<file path="src/rtl/alarm_zone_ctrl.sv">
// Intrusion alarm controller: per-zone input debouncing followed by an
// arm/exit/entry/alarm state machine with a sticky record of triggering zones.
module alarm_zone_ctrl #(
  parameter int                      NUM_ZONES    = 3,
  parameter int                      DEBOUNCE_CYC = 4,
  parameter int                      EXIT_CYC     = 8,
  parameter int                      ENTRY_CYC    = 16,
  parameter logic [NUM_ZONES-1:0]    ENTRY_MASK   = 3'b010
) (
  input  logic                 clk,
  input  logic                 rst,
  input  logic [NUM_ZONES-1:0] zone_in,
  input  logic [NUM_ZONES-1:0] zone_en,
  input  logic                 arm,
  input  logic                 disarm,
  output logic                 alarm,
  output logic                 armed,
  output logic                 pending,
  output logic [NUM_ZONES-1:0] trip_zone
);

  localparam int DLY_MAX = (EXIT_CYC > ENTRY_CYC) ? EXIT_CYC : ENTRY_CYC;
  localparam int CNT_W   = $clog2(DLY_MAX + 1);
  localparam int DB_W    = $clog2(DEBOUNCE_CYC + 1);

  localparam logic [CNT_W-1:0] EXIT_TERM  = CNT_W'(EXIT_CYC - 1);
  localparam logic [CNT_W-1:0] ENTRY_TERM = CNT_W'(ENTRY_CYC - 1);
  localparam logic [DB_W-1:0]  DB_TERM    = DB_W'(DEBOUNCE_CYC - 1);

  typedef enum logic [2:0] {
    S_DISARMED,
    S_EXIT,
    S_ARMED,
    S_ENTRY,
    S_ALARM
  } state_t;

  state_t                 state, state_nxt;
  logic [CNT_W-1:0]       dly_cnt, dly_cnt_nxt;
  logic [NUM_ZONES-1:0]   trip_nxt;
  logic [NUM_ZONES-1:0]   zdb;
  logic [DB_W-1:0]        db_cnt [NUM_ZONES];
  logic [NUM_ZONES-1:0]   active;
  logic                   hit_instant;
  logic                   hit_entry;

  // Counter advances but holds at its terminal value instead of wrapping.
  function automatic logic [CNT_W-1:0] sat_inc(input logic [CNT_W-1:0] v,
                                               input logic [CNT_W-1:0] term);
    return (v >= term) ? term : v + CNT_W'(1);
  endfunction

  // Debounce: a zone flips only after DEBOUNCE_CYC consecutive differing samples.
  always_ff @(posedge clk) begin
    if (rst) begin
      zdb <= '0;
      for (int i = 0; i < NUM_ZONES; i++) db_cnt[i] <= '0;
    end else begin
      for (int i = 0; i < NUM_ZONES; i++) begin
        if (zone_in[i] == zdb[i]) begin
          db_cnt[i] <= '0;
        end else if (db_cnt[i] == DB_TERM) begin
          zdb[i]    <= zone_in[i];
          db_cnt[i] <= '0;
        end else begin
          db_cnt[i] <= db_cnt[i] + DB_W'(1);
        end
      end
    end
  end

  assign active      = zdb & zone_en;
  assign hit_instant = |(active & ~ENTRY_MASK);
  assign hit_entry   = |(active & ENTRY_MASK);

  always_ff @(posedge clk) begin
    if (rst) begin
      state     <= S_DISARMED;
      dly_cnt   <= '0;
      trip_zone <= '0;
    end else begin
      state     <= state_nxt;
      dly_cnt   <= dly_cnt_nxt;
      trip_zone <= trip_nxt;
    end
  end

  always_comb begin
    state_nxt   = state;
    dly_cnt_nxt = dly_cnt;
    trip_nxt    = trip_zone;
    if (disarm) begin
      state_nxt = S_DISARMED;
    end else begin
      case (state)
        S_DISARMED: begin
          if (arm) begin
            state_nxt   = S_EXIT;
            dly_cnt_nxt = '0;
            trip_nxt    = '0;
          end
        end
        S_EXIT: begin
          if (dly_cnt == EXIT_TERM) state_nxt = S_ARMED;
          else                      dly_cnt_nxt = sat_inc(dly_cnt, EXIT_TERM);
        end
        S_ARMED: begin
          trip_nxt = trip_zone | active;
          if (hit_instant) begin
            state_nxt = S_ALARM;
          end else if (hit_entry) begin
            state_nxt   = S_ENTRY;
            dly_cnt_nxt = '0;
          end
        end
        S_ENTRY: begin
          trip_nxt = trip_zone | active;
          if (hit_instant || dly_cnt == ENTRY_TERM) state_nxt = S_ALARM;
          else                                     dly_cnt_nxt = sat_inc(dly_cnt, ENTRY_TERM);
        end
        S_ALARM: state_nxt = S_ALARM;
        default: state_nxt = S_DISARMED;
      endcase
    end
  end

  always_comb begin
    alarm   = (state == S_ALARM);
    armed   = (state == S_ARMED) || (state == S_ENTRY) || (state == S_ALARM);
    pending = (state == S_EXIT) || (state == S_ENTRY);
  end

endmodule

</file>
<file path="config.mk">
export PLATFORM = ihp-sg13g2
export DESIGN_NAME = alarm_zone_ctrl
export DESIGN_NICKNAME = d
export VERILOG_FILES = /design/src/rtl/alarm_zone_ctrl.sv
export SDC_FILE = /design/constraint.sdc
export NUM_CORES = 1
export LEC_CHECK = 0
export BUFFER_PORTS_ARGS = -buffer_cell sg13g2_buf_1
export CORE_ASPECT_RATIO = 1.25
export CORE_MARGIN = 20
export CORE_UTILIZATION = 36
export DETAILED_ROUTE_END_ITERATION = 12
export PLACE_DENSITY = 0.59
export REMOVE_ABC_BUFFERS = 1
export SLEW_MARGIN = 20
export SYNTH_ARGS = -nofsm -noshare
export SYNTH_HDL_FRONTEND = slang
export SYNTH_SLANG_ARGS = --single-unit
</file>
<file path="constraint.sdc">
create_clock -name clk -period 1.5 [get_ports clk]
set_input_delay 0.225 -clock clk [delete_from_list [all_inputs] [get_ports clk]]
set_output_delay 0.225 -clock clk [all_outputs]
set_load 0.02 [all_outputs]
</file>
==> metrics.txt, run 1 <==
worst reg2reg setup slack 0.32 ns; worst r2r dst dly_cnt[1]$_SDFFE_PP0P_; antenna violations before repair 0; wire length on Metal3 1.46 mm; synth top area cells dfrbpq_1, a21oi_1, nor3_1; Syn Inst Count 141; critical path type reg2out; final setup TNS 0 ns; Max Transition Viols Final 0; largest area contributor in the netlist dfrbpq_1; Worst Max-Slew Pin Slew 0.247 ns; CTS Buffer Depth 2; Detail Route Antenna Nets 0; FMAX 786 MHz; Root Driver buf_4; Hold Crit Class in2reg; yosys warns 1; vias in the first global route between 1000 and 1500; Min-Delay Startpoint zone_in[2]; Worst Path Required roughly 1.3 ns; Hold Path Sink zdb[2]$_SDFFE_PP0P_; Yosys cell types 30; CTS H-tree depth 2; Worst Slack Setup Final 0.228 ns; P_leak 206 nW; Buf/Inv on CP 2; final setup vio count 0; total CTS buffers 5; slowest cell on the critical path dfrbpq_1; number of port buffers 15; Total GRT Usage between 3 and 4%; critical-path cell list buf_1, nor3_1, nand2b_1, buf_1; worst reg2reg path startpoint state[2]$_SDFFE_PP0P_; Die Wd 110 µm; largest net degree at the start of global routing 9; drt initial violations 46; fraction of layout cells with a size suffix above 1 under 10%; Metal4 WL post-DR 76 µm; DRT Metal2 WL 2.18 mm; Die ar. ~0.014 mm²; Setup Buffers After CTS 0; VDD IR max 0.00262 V; Worst-Skew Late Latency 0.19 ns; Cell Area, Synth 0.00221 mm²; CP startpoint kind flip-flop; DRT Wirelength 3.71 mm; post_cts resized 0; Worst setup EP type output pin; max_cap viols 0; family with the most delay on the worst path simple AND/OR/NAND/NOR gates; hold buffers post-CTS 0; core area 0.00579 mm²; CTS tree done; Final Hold Vio Count 0; grt total ovfl 0; vias between 1000 and 1500; Tcrit/Tclk final 84.8%; max_slew headroom 90.1%; #FFs+latches synth 22; DRC errors left 0; CP Data Arrival Time approximately 1.1 ns; clk_skew 0.00333 ns; sequential area share after synthesis roughly half; crit-path max cell delay 0.25 ns; first-pass GRT wire length 6.11 mm; register area 0.00108 mm²; die height 128 µm; post-DP HPWL 3.03 mm; Top Layer Used Metal4; effective utilization at floorplan 38.2%; cell row count 22; Pre-Repair DR Iteration Count 4; CP max FO 8; n_taps 0; Area Overhead vs Synth 15.4%; Clock transition at path regs 0.05 ns; post-synth top area share around 50%; max-fanout violation count 0; Power Dens Cells approximately 450 mW/mm²; most used cell, CP buf_1; RSZ-0062 raised after global routing no; Hold Crit Depth 3; Fillers around 380; status completed; I/O Pins 16; routability cong. 0.483; minimum clock period after layout 1.27 ns; CTS sink cnt 22; pre-CTS setup slack 0.326 ns; WL per Instance 20.0 µm; multi-input logic area 0.00105 mm²; Diodes inserted 0; Final nets 196; Avg Inst Size Synth 15.7 µm²; reg2reg path depth 6; DR vias/cell 5.50
[metal layers]
metal,vias up,global-route usage (%)
Metal1,574,-
Metal2,437,11.0
Metal3,12,5.54
Metal4,0,0.105
Metal5,-,0
[cell families (layout without fill, tap and decap cells)]
group	after synthesis	after routing	synth area share (%)
XOR/XNOR	7	7	4.60
buffers and inverters	9	33	3.37
AO/OA/AOI/OAI	30	30	13.3
AND/OR/NAND/NOR	72	72	29.6
flip-flops	22	22	48.8
other	1	22	0.329
[layout make-up]
cell class	instances	share of cell area, %
flip-flops and latches	22	42.3
multi-input cells	109	41.1
tie cells	22	6.26
repair buffers	21	5.98
clock buffers	5	2.85
inverters	5	1.07
clock inverters	2	0.427
[report_power, final]
part           internal, mW  switching (mW)  total, mW
clock network         0.127           0.131      0.258
logic                0.0316          0.0464     0.0780
registers             0.806         0.00870      0.814
total                 0.964           0.186       1.15
[worst min-delay path: stages]
cell     delay [ns]
buf_1          0.06
nand2_1        0.04
a21oi_1        0.05
[flip-flops by register name (all words and copies together) (netlist names)]
register / cells
trip_zone: 3
state: 3
zdb: 3
db_cnt: 9
dly_cnt: 4
[layout by cell type (no fill, tap or decap)]
cell type / synthesis / layout
nand2_1: 15 / 15
xor2_1: 1 / 1
nor4_1: 1 / 1
buf_1: 2 / 21
nor3_1: 15 / 15
dfrbpq_1: 22 / 22
o21ai_1: 7 / 7
nand3_1: 5 / 5
nand4_1: 3 / 3
a21oi_2: 1 / 1
or2_1: 2 / 2
a221oi_1: 2 / 2
nand2b_1: 7 / 7
a21oi_1: 18 / 18
buf_4: 0 / 5
a22oi_1: 1 / 1
nor4_2: 1 / 1
nor2b_2: 1 / 1
nor2_2: 1 / 1
nand3b_1: 1 / 1
and3_1: 2 / 2
a21o_1: 1 / 1
and2_1: 5 / 5
or3_1: 1 / 1
inv_1: 5 / 7
tiehi: 1 / 22
nor2b_1: 5 / 5
xnor2_1: 6 / 6
nor2_1: 7 / 7
[through the flow]
stage          hold WS (ns)  area, µm²  power, mW  instances  utilization, %
6_report              0.220       2550       1.15        186            44.0
5_1_grt               0.219       2550       1.19        186            44.0
2_1_floorplan         0.259       2310      0.874        158               -
3_5_place_dp          0.276       2470      0.902        179            42.6
3_3_place_gp          0.273       2470      0.899        179            42.6
4_1_cts               0.211       2550       1.16        186            44.0
[cells in the mapped netlist]
cell type,count
nor4_1,1
nor2b_1,5
a22oi_1,1
dfrbpq_1,22
nor2_2,1
inv_1,5
nor4_2,1
buf_8,1
nor3_1,15
a21oi_1,18
or3_1,1
a21o_1,1
and3_1,2
and2_1,5
xnor2_1,6
or2_1,2
nand3b_1,1
xor2_1,1
nand4_1,3
nand3_1,5
nand2b_1,7
buf_1,2
o21ai_1,7
buf_2,1
tiehi,1
nand2_1,15
nor2_1,7
a21oi_2,1
a221oi_1,2
nor2b_2,1
[worst max-delay path by stage]
stage | from | end | slack (ns) | cells past startpoint
2_1_floorplan | state[1]$_SDFFE_PP0P_ | dly_cnt[1]$_SDFFE_PP0P_ | 0.46 | 5
3_3_place_gp | zone_en[0] | dly_cnt[1]$_SDFFE_PP0P_ | 0.36 | 6
3_5_place_dp | zone_en[0] | dly_cnt[1]$_SDFFE_PP0P_ | 0.33 | 6
4_1_cts | state[0]$_SDFFE_PP0P_ | armed | 0.21 | 4
5_1_grt | state[0]$_SDFFE_PP0P_ | armed | 0.12 | 4
6_report | state[0]$_SDFFE_PP0P_ | armed | 0.23 | 4
No activity file was read; power rests on OpenSTA's default activity.
==> run 2: changes to the inputs <==
--- a/config.mk
+++ b/config.mk
@@ -5,12 +5,13 @@
 export SDC_FILE = /design/constraint.sdc
 export NUM_CORES = 1
 export LEC_CHECK = 0
+export ABC_AREA = 1
 export BUFFER_PORTS_ARGS = -buffer_cell sg13g2_buf_1
 export CORE_ASPECT_RATIO = 1.25
 export CORE_MARGIN = 20
 export CORE_UTILIZATION = 36
 export DETAILED_ROUTE_END_ITERATION = 12
-export PLACE_DENSITY = 0.59
+export PLACE_DENSITY = 0.58
 export REMOVE_ABC_BUFFERS = 1
 export SLEW_MARGIN = 20
 export SYNTH_ARGS = -nofsm -noshare
==> constraint.sdc (replaced) <==
create_clock -name clk -period 1.3 [get_ports clk]
set_input_delay 0.195 -clock clk [delete_from_list [all_inputs] [get_ports clk]]
set_output_delay 0.195 -clock clk [all_outputs]
set_load 0.02 [all_outputs]
==> run 2 against run 1 <==
- area after synthesis up 1.7%
- worst hold slack got worse by 0.013 ns
- cell count rose by 12%
- core utilization rose by 0.41 points
- largest power group unchanged
- combinational power up 79%
- critical path type unchanged
- die area grew 1.1%
- non-clock buffer count decreased by 6
- largest cell class unchanged
- critical path depth is 1 higher
==> metrics.txt, run 2 <==
critical-path cell list inv_4, nor2_1, inv_1, nand2_1, buf_1; post-synth top area share 48.0%; critical path type reg2out; CTS sink cnt 22; Power Dens Cells roughly 540 mW/mm²; #FFs+latches synth 22; Final nets 218; yosys warns 1; Min-Delay Startpoint zone_in[1]; multi-input logic area roughly 990 µm²; first-pass GRT wire length around 6.1 mm; CTS tree done; Area Overhead vs Synth 15.3%; Final Hold Vio Count 0; slowest cell on the critical path dfrbpq_1; I/O Pins 16; total CTS buffers 5; Worst setup EP type output pin; n_taps 0; CP max FO 4; CP Data Arrival Time 0.84 ns; register area between 0.001 and 0.0015 mm²; final setup vio count 0; Fillers 386; DRC errors left 0; post-DP HPWL a little over 3 mm; Hold Crit Class in2reg; Die Wd about 110 µm; VDD IR max between 0.005 and 0.006 V; count leader, synth nand2_1; Tcrit/Tclk final 79.8%; crit-path max cell delay 0.23 ns; core area 0.00583 mm²; largest reg by FF count db_cnt; Clock transition at path regs 0.04 ns; CTS Buffer Depth 2; synth cell count leaders nand2_1, inv_1, dfrbpq_1; Pre-Repair DR Iteration Count 4; Max Transition Viols Final 0; ys flop type dfrbpq_1; routability cong. ~0.5; Detail Route Antenna Nets 0; minimum clock period after layout 1.04 ns; wire length on Metal3 1.41 mm; Setup Buffers After CTS 0; Worst-Skew Late Latency 0.19 ns; die height 128 µm; DR vias/cell 5.03; post_cts resized 0; number of port buffers 15; Worst Slack Setup Final between 0.2 and 0.3 ns; synth top area cells dfrbpq_1, nand2_1, nor2_1; Diodes inserted 0; final setup TNS 0 ns; Worst Max-Slew Pin Slew 0.190 ns; fraction of layout cells with a size suffix above 1 12.0%; Cell Area, Synth roughly 0.0022 mm²; DRT Wirelength ~3.6 mm; Yosys cell types 18; FMAX about 960 MHz; Total GRT Usage ~4.0%; hold buffers post-CTS 0; Syn Inst Count 165; Die ar. 0.0142 mm²; max_slew headroom 92.4%; commonest cells after routing, fill and taps aside nand2_1, inv_1, dfrbpq_1, tiehi, nor2_1; P_leak 205 nW; status completed; grt total ovfl 0; max_cap viols 0; CP startpoint kind flip-flop; Worst Path Required 1.11 ns; DRT Metal2 WL 2.09 mm; family with the most delay on the worst path buffers and inverters; antenna violations before repair 0; largest net degree at the start of global routing 9; max reg flops 9; clk_skew 0.00247 ns; effective utilization at floorplan 38.5%; vias in the first global route around 1100; Critical Path Start state[1]$_SDFFE_PP0P_; biggest regs db_cnt (9), dly_cnt (4); Util after Layout 44.5%; drt initial violations 48; Metal4 WL post-DR roughly 120 µm; largest area contributor in the netlist dfrbpq_1; Buf/Inv on CP 3; sequential area share after synthesis 48.0%; cell row count 22; vias 1046; worst reg2reg path startpoint state[0]$_SDFFE_PP0P_; max-fanout violation count 0; pre-CTS setup slack 0.300 ns; Root Driver buf_4; CTS H-tree depth 2; RSZ-0062 raised after global routing no; WL per Instance roughly 17 µm; Avg Inst Size Synth 13.6 µm²
run 2: area by class of cell:
cell class	instances	share of cell area, %
multi-input combinational	113	38.2
tie	22	6.16
sequential	22	41.6
timing repair buffer	15	4.20
clock inverter	2	0.420
inverter	29	6.65
clock buffer	5	2.80
run 2: cells by family after synthesis:
| family | synth area share [%] |
|---|---|
| other | 0.323 |
| xor gates and xnor gates | 1.94 |
| buffers and inverters | 7.67 |
| AOI/OAI and AO/OA | 5.73 |
| and+or+nand+nor | 36.3 |
| DFF | 48.0 |
run 2: routing by layer:
layer	part of all wire [%]	vias up	GRT usage (%)
Metal1	-	596	-
Metal5	0	-	0
Metal3	39	25	5.68
Metal2	58	425	11.0
Metal4	3.4	0	0
run 2: through the flow:
stage          power (mW)  std cells  hold WS (ns)  cell area, µm²
6_report             1.39        208         0.207            2590
5_1_grt              1.45        208         0.194            2590
4_1_cts              1.40        208         0.197            2590
3_3_place_gp         1.11        201         0.253            2510
3_5_place_dp         1.11        201         0.255            2510
2_1_floorplan        1.07        186         0.234            2400
run 2: worst paths after layout:
kind,endpoint,cells past startpoint,slack [ns]
setup / recovery,armed,5,0.26
hold / removal,zdb[1]$_SDFFE_PP0P_,3,0.21
setup reg to reg,dly_cnt[1]$_SDFFE_PP0P_,8,0.30
hold reg to reg,db_cnt[1][0]$_SDFF_PN0_,1,0.26
run 2: tightest hold or removal path, stage by stage:
cell and delay (ns):
buf_1 0.07, inv_1 0.04, a21oi_1 0.06
run 2: report_power, final:
part | switching (mW) | internal, mW
clock | 0.144 | 0.146
sequential | 0.0129 | 0.946
combinational | 0.0886 | 0.0513
total | 0.246 | 1.14
==> run 3: changes to the inputs <==
--- a/config.mk
+++ b/config.mk
@@ -11,7 +11,7 @@
 export CORE_MARGIN = 20
 export CORE_UTILIZATION = 36
 export DETAILED_ROUTE_END_ITERATION = 12
-export PLACE_DENSITY = 0.58
+export PLACE_DENSITY = 0.6
 export REMOVE_ABC_BUFFERS = 1
 export SLEW_MARGIN = 20
 export SYNTH_ARGS = -nofsm -noshare
==> constraint.sdc (replaced) <==
create_clock -name clk -period 0.9 [get_ports clk]
set_input_delay 0.135 -clock clk [delete_from_list [all_inputs] [get_ports clk]]
set_output_delay 0.135 -clock clk [all_outputs]
set_load 0.02 [all_outputs]
==> run 3 against run 2 <==
- the flow now finishes with violations (negative setup slack)
- sequential power is 45% higher
- non-clock buffer count is 34 higher
- register-to-register slack worse by 0.35 ns
- clock power is 46% higher
- combinational power is 100% higher
- core utilization is 6.8 points higher
- clock skew is 0.0014 ns higher
- clock-buffer cell count stayed put
- setup slack worse by 0.32 ns
- critical endpoint is now dly_cnt[2]$_SDFFE_PP0P_
==> metrics.txt, run 3 (synthesized netlist as in run 2, its figures left out) <==
Final Hold Vio Count 0; Root Driver buf_4; Total GRT Usage 4.39%; effective utilization at floorplan 38.5%; Die ar. about 0.014 mm²; Metal4 WL post-DR 72 µm; final setup vio count 7; Die Wd around 110 µm; worst reg2reg path startpoint state[0]$_SDFFE_PP0P_; total power 2.09 mW; Tcrit/Tclk final 106%; DRT Metal2 WL 2.41 mm; Fillers about 360; clk_skew 0.00392 ns; placed cells between 200 and 250; vias 1202; Final nets roughly 250; Max Transition Viols Final 0; cell row count 22; first-pass GRT wire length 6.83 mm; total CTS buffers 5; biggest regs db_cnt (9), dly_cnt (4); P_leak 190 nW; Worst Max-Slew Pin Slew 0.173 ns; Pre-Repair DR Iteration Count 4; max_cap viols 0; largest reg by FF count db_cnt; post-DP HPWL 3.18 mm; CTS sink cnt 22; largest net degree at the start of global routing 9; Diodes inserted 0; most common cell after layout, fill and taps aside buf_1; status complete, but fails checks; worst reg2reg setup slack -0.05 ns; max_slew headroom between 90% and 100%; Worst-Skew Late Latency 0.19 ns; die height around 130 µm; DRC errors left 0; failing checks negative setup slack; grt total ovfl 0; commonest cells after routing, fill and taps aside buf_1, inv_1, tiehi; FMAX 1050 MHz; Clock transition at path regs 0.04 ns; Worst Path Required 0.97 ns; DR vias/cell 4.97; n_taps 0; number of port buffers 15; minimum clock period after layout 0.955 ns; routability cong. roughly 0.5; CP Data Arrival Time about 1.0 ns; Non-Filler Instances 242; max reg flops 9; Worst setup EP type flip-flop; RSZ-0062 raised after global routing yes; WL per Instance 17.1 µm; CP startpoint kind flip-flop; Power Dens Cells 700 mW/mm²; CTS Buffer Depth 2; fraction of layout cells with a size suffix above 1 24.0%; critical path type reg2reg; core area 0.00583 mm²; Hold Crit Class in2reg; DRT Wirelength between 4 and 5 mm; CTS tree done; Critical Path Start state[0]$_SDFFE_PP0P_; VDD IR max 0.0115 V; Detail Route Antenna Nets 0; drt initial violations 63; vias in the first global route 1198; Area Overhead vs Synth 33.1%; CTS H-tree depth 2; antenna violations before repair 0; Min-Delay Startpoint zone_in[1]; wire length on Metal3 1.64 mm; Util after Layout between 50% and 60%; I/O Pins 16; max-fanout violation count 0; hold buffers post-CTS 0; CP max FO 3; Worst Slack Setup Final -0.0546 ns
run 3: cell count changes in the layout (fill, tap and decap cells not counted), sizes merged:
| cell | previous run | this run |
|---|---|---|
| buf | 20 | 54 |
run 3: area by class of cell:
| class | instances | area [µm²] | share of cell area (%) |
|---|---|---|---|
| sequential | 22 | 1090 | 36.3 |
| multi-input combinational | 113 | 1050 | 35.0 |
| timing repair buffer | 49 | 430 | 14.4 |
| inverter | 29 | 183 | 6.13 |
| tie | 22 | 160 | 5.34 |
| clock buffer | 5 | 72.6 | 2.43 |
| clock inverter | 2 | 10.9 | 0.364 |
run 3: worst max-delay path: stages, from the launching register on:
cell	delay, ns
dfrbpq_2	0.20
buf_8	0.08
inv_4	0.03
nor2_2	0.06
nand2_2	0.08
buf_1	0.08
nor2_1	0.06
o21ai_1	0.06
nand3_1	0.05
nand2_1	0.07
nor2_2	0.06
run 3: power breakdown:
group	internal, mW	switching, mW	total, mW
combinational	0.123	0.159	0.282
clock	0.211	0.213	0.424
sequential	1.37	0.0162	1.39
run 3: worst paths after layout:
path,end,depth (start not counted)
max,dly_cnt[2]$_SDFFE_PP0P_,10
min,zdb[1]$_SDFFE_PP0P_,3
max reg2reg,dly_cnt[2]$_SDFFE_PP0P_,10
min reg2reg,db_cnt[1][0]$_SDFF_PN0_,1
run 3: repair_timing:
action	in CTS	in global routing
pin swaps	6	9
resized for setup	17	19
setup endpoints to repair	13	13
setup buffers	6	7
run 3: per-stage QoR:
step	area (µm²)	setup TNS (ns)	worst slack [ns]	hold slack [ns]
floorplan	2400	-0.0267	-0.0267	0.193
CTS	2840	-0.0838	-0.0296	0.137
detailed placement	2670	-0.472	-0.0852	0.251
global route	2990	-0.915	-0.114	0.139
finish	2990	-0.209	-0.0546	0.144
global placement	2670	-0.399	-0.0793	0.249
run 3: routing by layer:
layer	part of all wire, %	GRT usage [%]
Metal3	40	6.21
Metal5	0.36	0
Metal2	58	12.2
Metal4	1.7	0
